**src/rtl/mem_bridge_pkg.sv**
```systemverilog
// mem_bridge_pkg
// Shared definitions for the memory bridge: FSM state encoding and the
// substitute words returned when a transaction is abandoned.
// No ports (package).
package mem_bridge_pkg;

  localparam logic [1:0] ST_IDLE       = 2'd0;
  localparam logic [1:0] ST_INSTR_WAIT = 2'd1;
  localparam logic [1:0] ST_DATA_WAIT  = 2'd2;
  localparam logic [1:0] ST_RECOVER    = 2'd3;

  typedef enum logic [1:0] {
    IDLE       = ST_IDLE,
    INSTR_WAIT = ST_INSTR_WAIT,
    DATA_WAIT  = ST_DATA_WAIT,
    RECOVER    = ST_RECOVER
  } state_t;

  // RISC-V canonical NOP (addi x0, x0, 0), handed to the core on a failed fetch
  localparam logic [31:0] NOP_INSTR         = 32'h00000013;
  localparam logic [31:0] DATA_TIMEOUT_WORD = 32'h00000000;

endpackage

```
**src/rtl/mem_bridge_if.sv**
```systemverilog
// mem_bridge_if
// Bundles the core-side fetch/data handshakes and the single-port memory bus.
// Parameters: ADR_W, DATA_W.
// Modports:
//   slave  - the bridge's view (core requests and memory responses in,
//            read data/valid and memory request out)
//   master - the environment's view (core plus memory), opposite directions
interface mem_bridge_if #(
  parameter int ADR_W  = 32,
  parameter int DATA_W = 32
);

  logic              INSTR_REQ;
  logic [ADR_W-1:0]  INSTR_ADR;
  logic [DATA_W-1:0] INSTR_READ;
  logic              INSTR_VALID;

  logic              DATA_REQ;
  logic              DATA_WRITE_ENABLE;
  logic [ADR_W-1:0]  DATA_ADR;
  logic [DATA_W-1:0] DATA_WRITE;
  logic [DATA_W-1:0] DATA_READ;
  logic              DATA_VALID;

  logic              MEM_REQ;
  logic              MEM_WE;
  logic [ADR_W-1:0]  MEM_ADR;
  logic [DATA_W-1:0] MEM_WDATA;
  logic [DATA_W-1:0] MEM_RDATA;
  logic              MEM_ACK;

  modport slave (
    input  INSTR_REQ, INSTR_ADR,
    output INSTR_READ, INSTR_VALID,
    input  DATA_REQ, DATA_WRITE_ENABLE, DATA_ADR, DATA_WRITE,
    output DATA_READ, DATA_VALID,
    output MEM_REQ, MEM_WE, MEM_ADR, MEM_WDATA,
    input  MEM_RDATA, MEM_ACK
  );

  modport master (
    output INSTR_REQ, INSTR_ADR,
    input  INSTR_READ, INSTR_VALID,
    output DATA_REQ, DATA_WRITE_ENABLE, DATA_ADR, DATA_WRITE,
    input  DATA_READ, DATA_VALID,
    input  MEM_REQ, MEM_WE, MEM_ADR, MEM_WDATA,
    output MEM_RDATA, MEM_ACK
  );

endinterface

```
**src/rtl/mem_bridge_watchdog.sv**
```systemverilog
// mem_bridge_watchdog
// Counts memory wait cycles and flags the cycle in which the LIMIT-th
// unacknowledged wait cycle is being spent.
// Ports:
//   clk     in  clock
//   rst     in  synchronous active-high reset
//   clear   in  force the count back to zero
//   enable  in  count this cycle
//   expired out count has reached LIMIT-1, i.e. this is the last allowed cycle
module mem_bridge_watchdog #(
  parameter int unsigned LIMIT = 255
) (
  input  logic clk,
  input  logic rst,
  input  logic clear,
  input  logic enable,
  output logic expired
);

  localparam int CNT_W = (LIMIT < 2) ? 1 : $clog2(LIMIT + 1);

  logic [CNT_W-1:0] count_q;

  // Saturates once expired so the count can never wrap while held.
  always_ff @(posedge clk) begin
    if (rst || clear) begin
      count_q <= '0;
    end else if (enable && !expired) begin
      count_q <= count_q + 1'b1;
    end
  end

  assign expired = (count_q == CNT_W'(LIMIT - 1));

endmodule

```
**src/rtl/mem_bridge.sv**
```systemverilog
// mem_bridge
// Merges the core's instruction-fetch and data-access handshakes onto one
// single-port memory bus. One transaction at a time; data requests win over
// fetches in IDLE. Read data is returned from registers together with a
// one-cycle VALID pulse, followed by one RECOVER cycle so the core can drop
// its request.
// Optional feature: MEM_BRIDGE_TIMEOUT_EN adds a wait-cycle watchdog that
// abandons a transaction after TIMEOUT cycles and sets a sticky ERR.
// Ports:
//   CLK   in  clock
//   RES   in  synchronous active-high reset
//   bus   mem_bridge_if.slave - core handshakes and memory bus
//   BUSY  out high whenever the FSM is not in IDLE
//   ERR   out sticky timeout flag (constant 0 without the watchdog)
module mem_bridge
  import mem_bridge_pkg::*;
#(
  parameter int ADR_W   = 32,
  parameter int DATA_W  = 32,
  parameter int TIMEOUT = 255
) (
  input  logic        CLK,
  input  logic        RES,
  mem_bridge_if.slave bus,
  output logic        BUSY,
  output logic        ERR
);

  state_t            state_q, next_state;
  logic [ADR_W-1:0]  adr_q;
  logic [DATA_W-1:0] wdata_q;
  logic              we_q;
  logic [DATA_W-1:0] instr_read_q;
  logic [DATA_W-1:0] data_read_q;
  logic              instr_valid_q;
  logic              data_valid_q;

  logic in_wait;
  logic accept_data;
  logic accept_instr;
  logic complete;
  logic timeout_hit;

  assign in_wait = (state_q == INSTR_WAIT) || (state_q == DATA_WAIT);

`ifdef MEM_BRIDGE_TIMEOUT_EN
  logic expired;
  logic err_q;

  // Cleared whenever we are outside a WAIT state, so the first WAIT cycle
  // always starts from zero.
  mem_bridge_watchdog #(
    .LIMIT(TIMEOUT)
  ) u_watchdog (
    .clk    (CLK),
    .rst    (RES),
    .clear  (!in_wait),
    .enable (in_wait && !bus.MEM_ACK),
    .expired(expired)
  );

  // An acknowledge in the expiring cycle still counts as a normal completion.
  assign timeout_hit = in_wait && !bus.MEM_ACK && expired;

  always_ff @(posedge CLK) begin
    if (RES) begin
      err_q <= 1'b0;
    end else if (timeout_hit) begin
      err_q <= 1'b1;
    end
  end

  assign ERR = err_q;
`else
  assign timeout_hit = 1'b0;
  assign ERR         = 1'b0;
`endif

  // Next-state logic; a pending fetch simply waits in IDLE behind a data request.
  always_comb begin
    next_state   = state_q;
    accept_data  = 1'b0;
    accept_instr = 1'b0;
    complete     = 1'b0;
    unique case (state_q)
      IDLE: begin
        if (bus.DATA_REQ) begin
          accept_data = 1'b1;
          next_state  = DATA_WAIT;
        end else if (bus.INSTR_REQ) begin
          accept_instr = 1'b1;
          next_state   = INSTR_WAIT;
        end
      end
      INSTR_WAIT, DATA_WAIT: begin
        if (bus.MEM_ACK) begin
          complete   = 1'b1;
          next_state = RECOVER;
        end else if (timeout_hit) begin
          next_state = RECOVER;
        end
      end
      RECOVER: next_state = IDLE;
      default: next_state = IDLE;
    endcase
  end

  // State and datapath registers. VALID flags are set on the edge that
  // enters RECOVER, so they are high for exactly the RECOVER cycle.
  always_ff @(posedge CLK) begin
    if (RES) begin
      state_q       <= IDLE;
      adr_q         <= '0;
      wdata_q       <= '0;
      we_q          <= 1'b0;
      instr_read_q  <= '0;
      data_read_q   <= '0;
      instr_valid_q <= 1'b0;
      data_valid_q  <= 1'b0;
    end else begin
      state_q       <= next_state;
      instr_valid_q <= 1'b0;
      data_valid_q  <= 1'b0;

      if (accept_data) begin
        adr_q   <= bus.DATA_ADR;
        wdata_q <= bus.DATA_WRITE;
        we_q    <= bus.DATA_WRITE_ENABLE;
      end else if (accept_instr) begin
        adr_q   <= bus.INSTR_ADR;
        wdata_q <= '0;
        we_q    <= 1'b0;
      end

      if (complete) begin
        if (state_q == INSTR_WAIT) begin
          instr_read_q  <= bus.MEM_RDATA;
          instr_valid_q <= 1'b1;
        end else begin
          data_valid_q <= 1'b1;
          if (!we_q) begin
            data_read_q <= bus.MEM_RDATA;
          end
        end
      end else if (timeout_hit) begin
        if (state_q == INSTR_WAIT) begin
          instr_read_q  <= DATA_W'(NOP_INSTR);
          instr_valid_q <= 1'b1;
        end else begin
          data_valid_q <= 1'b1;
          if (!we_q) begin
            data_read_q <= DATA_W'(DATA_TIMEOUT_WORD);
          end
        end
      end
    end
  end

  assign bus.MEM_REQ     = in_wait;
  assign bus.MEM_WE      = in_wait && we_q;
  assign bus.MEM_ADR     = adr_q;
  assign bus.MEM_WDATA   = wdata_q;
  assign bus.INSTR_READ  = instr_read_q;
  assign bus.INSTR_VALID = instr_valid_q;
  assign bus.DATA_READ   = data_read_q;
  assign bus.DATA_VALID  = data_valid_q;
  assign BUSY            = (state_q != IDLE);

endmodule
```
**src/flat_wrapper.sv**
```systemverilog
// flat-port wrapper written by rule: the top's interface ports become plain ports
module mem_bridge_flat import mem_bridge_pkg::*;
#(
  parameter int ADR_W   = 32,
  parameter int DATA_W  = 32,
  parameter int TIMEOUT = 255
)
  (CLK, RES, BUSY, ERR, bus_INSTR_REQ, bus_INSTR_ADR, bus_INSTR_READ, bus_INSTR_VALID, bus_DATA_REQ, bus_DATA_WRITE_ENABLE, bus_DATA_ADR, bus_DATA_WRITE, bus_DATA_READ, bus_DATA_VALID, bus_MEM_REQ, bus_MEM_WE, bus_MEM_ADR, bus_MEM_WDATA, bus_MEM_RDATA, bus_MEM_ACK);
  mem_bridge_if #(.ADR_W(ADR_W), .DATA_W(DATA_W)) bus_i ();
  input  logic CLK;
  input  logic RES;
  output logic BUSY;
  output logic ERR;
  input wire logic [$bits(bus_i.INSTR_REQ)-1:0] bus_INSTR_REQ;
  input wire logic [$bits(bus_i.INSTR_ADR)-1:0] bus_INSTR_ADR;
  output wire logic [$bits(bus_i.INSTR_READ)-1:0] bus_INSTR_READ;
  output wire logic [$bits(bus_i.INSTR_VALID)-1:0] bus_INSTR_VALID;
  input wire logic [$bits(bus_i.DATA_REQ)-1:0] bus_DATA_REQ;
  input wire logic [$bits(bus_i.DATA_WRITE_ENABLE)-1:0] bus_DATA_WRITE_ENABLE;
  input wire logic [$bits(bus_i.DATA_ADR)-1:0] bus_DATA_ADR;
  input wire logic [$bits(bus_i.DATA_WRITE)-1:0] bus_DATA_WRITE;
  output wire logic [$bits(bus_i.DATA_READ)-1:0] bus_DATA_READ;
  output wire logic [$bits(bus_i.DATA_VALID)-1:0] bus_DATA_VALID;
  output wire logic [$bits(bus_i.MEM_REQ)-1:0] bus_MEM_REQ;
  output wire logic [$bits(bus_i.MEM_WE)-1:0] bus_MEM_WE;
  output wire logic [$bits(bus_i.MEM_ADR)-1:0] bus_MEM_ADR;
  output wire logic [$bits(bus_i.MEM_WDATA)-1:0] bus_MEM_WDATA;
  input wire logic [$bits(bus_i.MEM_RDATA)-1:0] bus_MEM_RDATA;
  input wire logic [$bits(bus_i.MEM_ACK)-1:0] bus_MEM_ACK;
  assign bus_i.INSTR_REQ = bus_INSTR_REQ;
  assign bus_i.INSTR_ADR = bus_INSTR_ADR;
  assign bus_INSTR_READ = bus_i.INSTR_READ;
  assign bus_INSTR_VALID = bus_i.INSTR_VALID;
  assign bus_i.DATA_REQ = bus_DATA_REQ;
  assign bus_i.DATA_WRITE_ENABLE = bus_DATA_WRITE_ENABLE;
  assign bus_i.DATA_ADR = bus_DATA_ADR;
  assign bus_i.DATA_WRITE = bus_DATA_WRITE;
  assign bus_DATA_READ = bus_i.DATA_READ;
  assign bus_DATA_VALID = bus_i.DATA_VALID;
  assign bus_MEM_REQ = bus_i.MEM_REQ;
  assign bus_MEM_WE = bus_i.MEM_WE;
  assign bus_MEM_ADR = bus_i.MEM_ADR;
  assign bus_MEM_WDATA = bus_i.MEM_WDATA;
  assign bus_i.MEM_RDATA = bus_MEM_RDATA;
  assign bus_i.MEM_ACK = bus_MEM_ACK;
  mem_bridge #(.ADR_W(ADR_W), .DATA_W(DATA_W), .TIMEOUT(TIMEOUT)) u_core (.CLK(CLK), .RES(RES), .bus(bus_i), .BUSY(BUSY), .ERR(ERR));
endmodule
```
**config.mk**
```make
export PLATFORM = asap7
export DESIGN_NAME = mem_bridge_flat
export DESIGN_NICKNAME = d
export VERILOG_FILES = /design/src/rtl/mem_bridge_pkg.sv /design/src/rtl/mem_bridge_if.sv /design/src/rtl/mem_bridge_watchdog.sv /design/src/rtl/mem_bridge.sv /design/src/flat_wrapper.sv
export SDC_FILE = /design/constraint.sdc
export NUM_CORES = 1
export LEC_CHECK = 0
export BUFFER_PORTS_ARGS = -buffer_cell BUFx4_ASAP7_75t_R
export CAP_MARGIN = 10
export CORE_MARGIN = 1
export CORE_UTILIZATION = 50
export CORNER = TC
export DETAILED_ROUTE_END_ITERATION = 10
export PLACE_DENSITY = 0.91
export SLEW_MARGIN = 10
export SYNTH_ARGS = -nofsm -noshare
export SYNTH_HDL_FRONTEND = slang
export SYNTH_HIERARCHICAL = 1
export SYNTH_MINIMUM_KEEP_SIZE = 0
export SYNTH_SLANG_ARGS = --single-unit
```
**constraint.sdc**
```tcl
# times in ps, capacitances in fF
create_clock -name CLK -period 350 [get_ports CLK]
set_clock_uncertainty 20 [all_clocks]
set_input_delay 52.5 -clock CLK [delete_from_list [all_inputs] [get_ports CLK]]
set_output_delay 52.5 -clock CLK [all_outputs]
set_load 0.5 [all_outputs]
```
==> metrics, run 1 <==
TritonRoute pass-1 iters 4; Area growth syn-to-layout 46.2%; Logic pwr share 0.224; #FFs+latches synth ~130; # rows between 40 and 50; Placed Area approximately 110 µm²; Synth Net Count approximately 800; fin cells 1113; share of cells above drive strength 1 0.567; pin count of the biggest net entering global routing between 60 and 70; Setup Buffers After CTS 0; RSZ-0062 raised after global routing false; Avg Cell Area, Syn ~0.13 µm²; Worst Tran Pin Value 165 ps; Yosys top cell area share 0.456; Worst Path Required approximately 280 ps; Clock Latency Late Sink a little over 80 ps; switching power roughly 0.34 mW; n_diodes 0; GP Congestion roughly 0.56; Post-Synthesis Cells roughly 660; Min-Delay Path Class input pin to flip-flop; Die Area about 230 µm²; pre-CTS WS 60.6 ps; CP delay by family, top flip-flops; worst path bufs/invs 1; Net Sw Frac 0.260; worst vdd ir between 3000 and 4000 µV; clock transition at the registers of the reported paths 16 ps; first-pass GRT wire length about 3.4 mm; final hold violations 0; Post-Route WL 2.21 mm; Vias slightly above 7000; arrival time worst endpoint between 200 and 250 ps; final worst slack 32.6 ps; # DRC 0; CTS max path bufs 2; Synth Warn # 33; Post-Syn Area 85.1 µm²; Rel. slew slack 0.485; P_leak 124 nW; # setup viols final 0; Crit. End Element primary output; PwrDens 10600 nW/µm²; post-DR vias/cell roughly 6.5; Nets between 1000 and 1500; cell taking the most area after synthesis DFFHQNx1; Crit Path Max Fanout 6; Initial DRC Count ~350; CTS tree done; number of global-route vias before repair ~6900; post-DP HPWL 1.45 mm; drt wl/cell a little under 2 µm; clock sinks 133; TritonCTS buffer count 17; Root Buffer BUFx4; Antenna Nets Post-Route 0; H-tree lvl count 4; fin crit share 0.907; design area ~120 µm²; outcome complete, no violations; total grt overflow 0; final hold slack 5.09 ps; crit-path max cell delay ~74 ps; total track usage 0.118; Post-Place Cells ~1000; total chip power ~1.3 mW; cell with the largest stage delay on the worst path DFFHQNx1; post-layout util 0.738; Netlist cell types 26; share of power burned in registers 0.407; post-synthesis sequential area ratio 0.456; Resized cells post-CTS 0; Startpoint Class flip-flop; chip height 15.0 µm; Die X around 15 µm; IO Count about 270; Synth area leaders DFFHQNx1 (46%), OA211x2 (8.9%), INVx1 (7.0%); Internal 0.973 mW; cts hold-fix bufs between 90 and 100; max-slew violation count 0; max cap viols 0; fmax roughly 3.2 GHz; min Tclk post-route about 320 ps; clock power share 0.369; crit-path cells XOR2x2, AND2x2, BUFx4; setup_tns 0 ps; IO buf count approximately 270; WS Path Type flip-flop to primary output; CORE AREA between 150 and 200 µm²; Initial Utilization 0.505
-- area by class of cell --
class                           count  area, µm²
Inverter                          169       7.92
Multi-Input combinational cell    305       33.4
Timing Repair Buffer              377       35.8
Tie cell                            1     0.0437
Fill cell                         741       44.2
Clock buffer                       20       4.45
Tap cell                           96       2.80
Clock inverter                     12       1.27
Sequential cell                   133       38.8
-- registers in the layout (all words and copies together) (netlist names) --
signal and cells:
u_core/bus.MEM_WDATA 32, u_core/we_q 1, u_core/bus.INSTR_VALID 1, u_core/bus.DATA_READ 32, u_core/bus.INSTR_READ 32, u_core/bus.MEM_ADR 32, u_core/bus.DATA_VALID 1, u_core/state_q 2
-- layout by cell type (no fill, tap or decap), types with 2 or more instances in the layout --
master    Yosys  final
DFFHQNx1    133    133
NAND2x1      66     66
BUFx2        43    100
INVx1       136    135
OR3x1         4      4
BUFx3         6      4
BUFx4         0    267
BUFx6f        4      7
INVx5         0      2
OA211x2      65     65
OAI22x1      31     31
INVx6         0      2
BUFx10        0     17
INVx2        32     33
AO21x1        2      2
INVx3         0      7
OR2x2        31     31
AND2x2       34     34
BUFx24        0      2
AO221x1      31     31
AO32x1       33     33
-- cells by family after synthesis --
logic type      Yosys count  synth area share
buf+inv                 225             0.152
compound gates          166             0.248
simple gates            138             0.142
flops                   133             0.456
xor+xnor                  1           0.00188
other cells               1          0.000514
-- cell usage after synthesis, drive strengths merged --
master	instances
OA211	65
AO21	3
BUF	56
AO221	31
INV	169
NAND2	66
OR3	4
AND2	35
OR2	31
TIELO	1
OAI21	1
DFFHQN	133
OA21	1
NOR2	1
OAI22	31
AND3	1
AOI21	1
AO32	33
XOR2	1
-- path summary, 6_finish.rpt --
check                                   to  slack, ps  depth (start not counted)                    from
setup reg to reg  u_core/bus.MEM_WDATA[27]         55                          4       u_core/state_q[0]
hold reg to reg     u_core/bus.MEM_ADR[29]         54                          2  u_core/bus.MEM_ADR[29]
hold / removal    u_core/bus.DATA_READ[23]          5                          3       bus_MEM_RDATA[23]
setup / recovery                bus_MEM_WE         33                          3       u_core/state_q[0]
-- per-layer routing --
layer / global-route usage / vias to the layer above / wire [µm]
M1: - / 2851 / -
M2: 0.240 / 3612 / 753
M3: 0.227 / 601 / 1020
M4: 0.0727 / 132 / 338
M5: 0.0399 / 0 / 99
M6: 0 / 0 / 0
M7: 0 / - / 0
-- power groups by stage --
stage               sequential, mW  combinational [mW]  clock, mW
finish                       0.535               0.295      0.485
global route                 0.536               0.308      0.503
CTS                          0.534               0.292      0.489
detailed placement           0.548               0.272          0
global placement             0.547               0.270          0
floorplan                    0.544               0.165          0
-- worst reg2reg max path, delay by kind of cell, from the launching register on --
kind,cells,stage delay (ps)
buffers and inverters,1,60
flip-flops,1,76
AND/OR/NAND/NOR,2,55
AO/OA/AOI/OAI,1,72
Note: power is estimated with default switching activity, not from simulation.
==> run 2, diff against run 1 <==
--- a/config.mk
+++ b/config.mk
@@ -5,7 +5,7 @@
 export SDC_FILE = /design/constraint.sdc
 export NUM_CORES = 1
 export LEC_CHECK = 0
-export BUFFER_PORTS_ARGS = -buffer_cell BUFx4_ASAP7_75t_R
+export BUFFER_PORTS_ARGS = -buffer_cell BUFx2_ASAP7_75t_R
 export CAP_MARGIN = 10
 export CORE_MARGIN = 1
 export CORE_UTILIZATION = 50
==> run 2 against run 1 <==
Utilization shrank 3.0 points. Power rose by 0.68%. Largest power group unchanged. Maximum frequency increased by 0.42%. Clock power is 8.0% higher. Cell count up 3.1%. Flip-flop and latch count is the same. Sequential share of layout area rose by 1.3 points. Via count rose by 5.1%. First-iteration DRC count down 30%. Sequential power about the same. Critical path depth unchanged.
==> metrics, run 2 (synthesis gave the netlist of run 1 again) <==
outcome complete, no violations; n_diodes 0; WS Path Type flip-flop to primary output; setup_tns 0 ps; Die X ~15 µm; hold_sp bus_DATA_ADR[31]; Min-Delay Path Class input pin to flip-flop; clock sinks about 130; Clock Latency Late Sink between 80 and 90 ps; worst vdd ir roughly 3400 µV; total grt overflow 0; hold depth 3; Setup Buffers After CTS 0; commonest non-fill, non-tap cell in the layout BUFx2; Antenna Nets Post-Route 0; RR Startpoint u_core/state_q[0]; max-slew violation count 0; most frequent cells in the layout BUFx2 (400), INVx1 (135), DFFHQNx1 (133), NAND2x1 (66), OA211x2 (65); CORE AREA about 170 µm²; IO buf count between 200 and 300; first-pass GRT wire length about 3.5 mm; Nets roughly 1200; hold path endpoint u_core/bus.MEM_ADR[31]; TritonRoute pass-1 iters 5; Vias 7564; post-DR vias/cell 6.59; M2 Routed Length 759 µm; CTS tree done; CTS max path bufs 2; Root Buffer BUFx4; Worst Path Required 278 ps; r2r endpoint u_core/bus.MEM_WDATA[11]; total track usage 0.120; M3 routed WL between 1 and 1.5 mm; fmax about 3.2 GHz; fin crit share 0.903; Rel. slew slack 0.483; # rows 48; Crit Path Max Fanout 6; routed length on M4 around 350 µm; # setup viols final 0; IO Count ~270; min Tclk post-route ~320 ps; Worst Tran Pin Value between 150 and 200 ps; number of global-route vias before repair roughly 7000; total chip power about 1.3 mW; Die Area about 230 µm²; RSZ-0062 raised after global routing false; pre-CTS WS between 50 and 60 ps; final hold violations 0; Initial DRC Count between 200 and 250; max cap viols 0; # DRC 0; share of cells above drive strength 1 0.581; Area growth syn-to-layout 40.2%; Placed Area between 100 and 150 µm²; Worst R2R Path Depth 6; drt wl/cell between 1.5 and 2 µm; PwrDens about 11000 nW/µm²; design area 119 µm²; Initial Utilization 0.505; clock transition at the registers of the reported paths about 15 ps; H-tree lvl count 4; Startpoint Class flip-flop; TritonCTS buffer count 17; pin count of the biggest net entering global routing between 60 and 70; flop2flop setup slack around 47 ps; Crit. End Element primary output; arrival time worst endpoint about 240 ps; final worst slack between 30 and 40 ps; post-DP HPWL around 1.4 mm; Post-Route WL roughly 2.3 mm; chip height ~15 µm; P_leak between 100 and 150 nW; GP Congestion ~0.57
## run 2: cell count changes in the layout (fill, tap and decap cells not counted), moves of 2 or more
cell,previous run,this run
BUFx4f,0,3
BUFx4,267,1
BUFx3,4,7
BUFx2,100,400
BUFx6f,7,5
INVx3,7,3
## run 2: power by group
part           total, mW  leakage (nW)  internal (mW)  switching [mW]
sequential         0.535          29.7          0.512          0.0235
combinational      0.265          70.7          0.143           0.121
clock              0.524          8.91          0.335           0.189
## run 2: metrics by stage
stage               hold WS, ps  instances  utilization
detailed placement         53.7        982        0.615
global route               2.67       1147        0.708
global placement           53.9        982        0.615
finish                     6.56       1147        0.708
CTS                      0.0147       1143        0.706
floorplan                  44.2        664            -
## run 2: timing repair
| action | CTS | global route |
|---|---|---|
| hold buffers | 129 | 4 |
| resized for setup | 0 | 0 |
| hold endpoints to repair | 130 | 6 |
## run 2: worst max path at each step
stage / from / endpoint / cells past startpoint
3_3_place_gp: u_core/state_q[0] / u_core/bus.MEM_WDATA[11] / 6
3_5_place_dp: u_core/state_q[0] / u_core/bus.MEM_WDATA[31] / 6
6_report: u_core/state_q[0] / bus_MEM_WE / 3
2_1_floorplan: u_core/state_q[1] / u_core/bus.INSTR_READ[23] / 6
5_1_grt: u_core/state_q[0] / bus_MEM_WE / 3
4_1_cts: u_core/state_q[0] / bus_MEM_WE / 3
## run 2: layout make-up
cell class                      instances  area (µm²)
Clock buffer                           26        5.51
Clock inverter                          6       0.539
Fill cell                             702        49.3
Inverter                              169        7.92
Multi-Input combinational cell        305        33.4
Sequential cell                       133        38.8
Tap cell                               96        2.80
Tie cell                                1      0.0437
Timing Repair Buffer                  411        30.4
## run 2: worst max-delay path, cell delays in order, from the launching register on
cell and delay, ps:
DFFHQNx1 75, XOR2x2 47, AND2x2 20, BUFx2 19
## run 2: layer usage
layer	global-route usage	part of all wire	vias to the layer above
M3	0.232	0.47	684
M6	0	0	0
M4	0.0679	0.15	132
M7	0	0	-
M1	-	-	2919
M2	0.250	0.33	3827
M5	0.0393	0.044	2
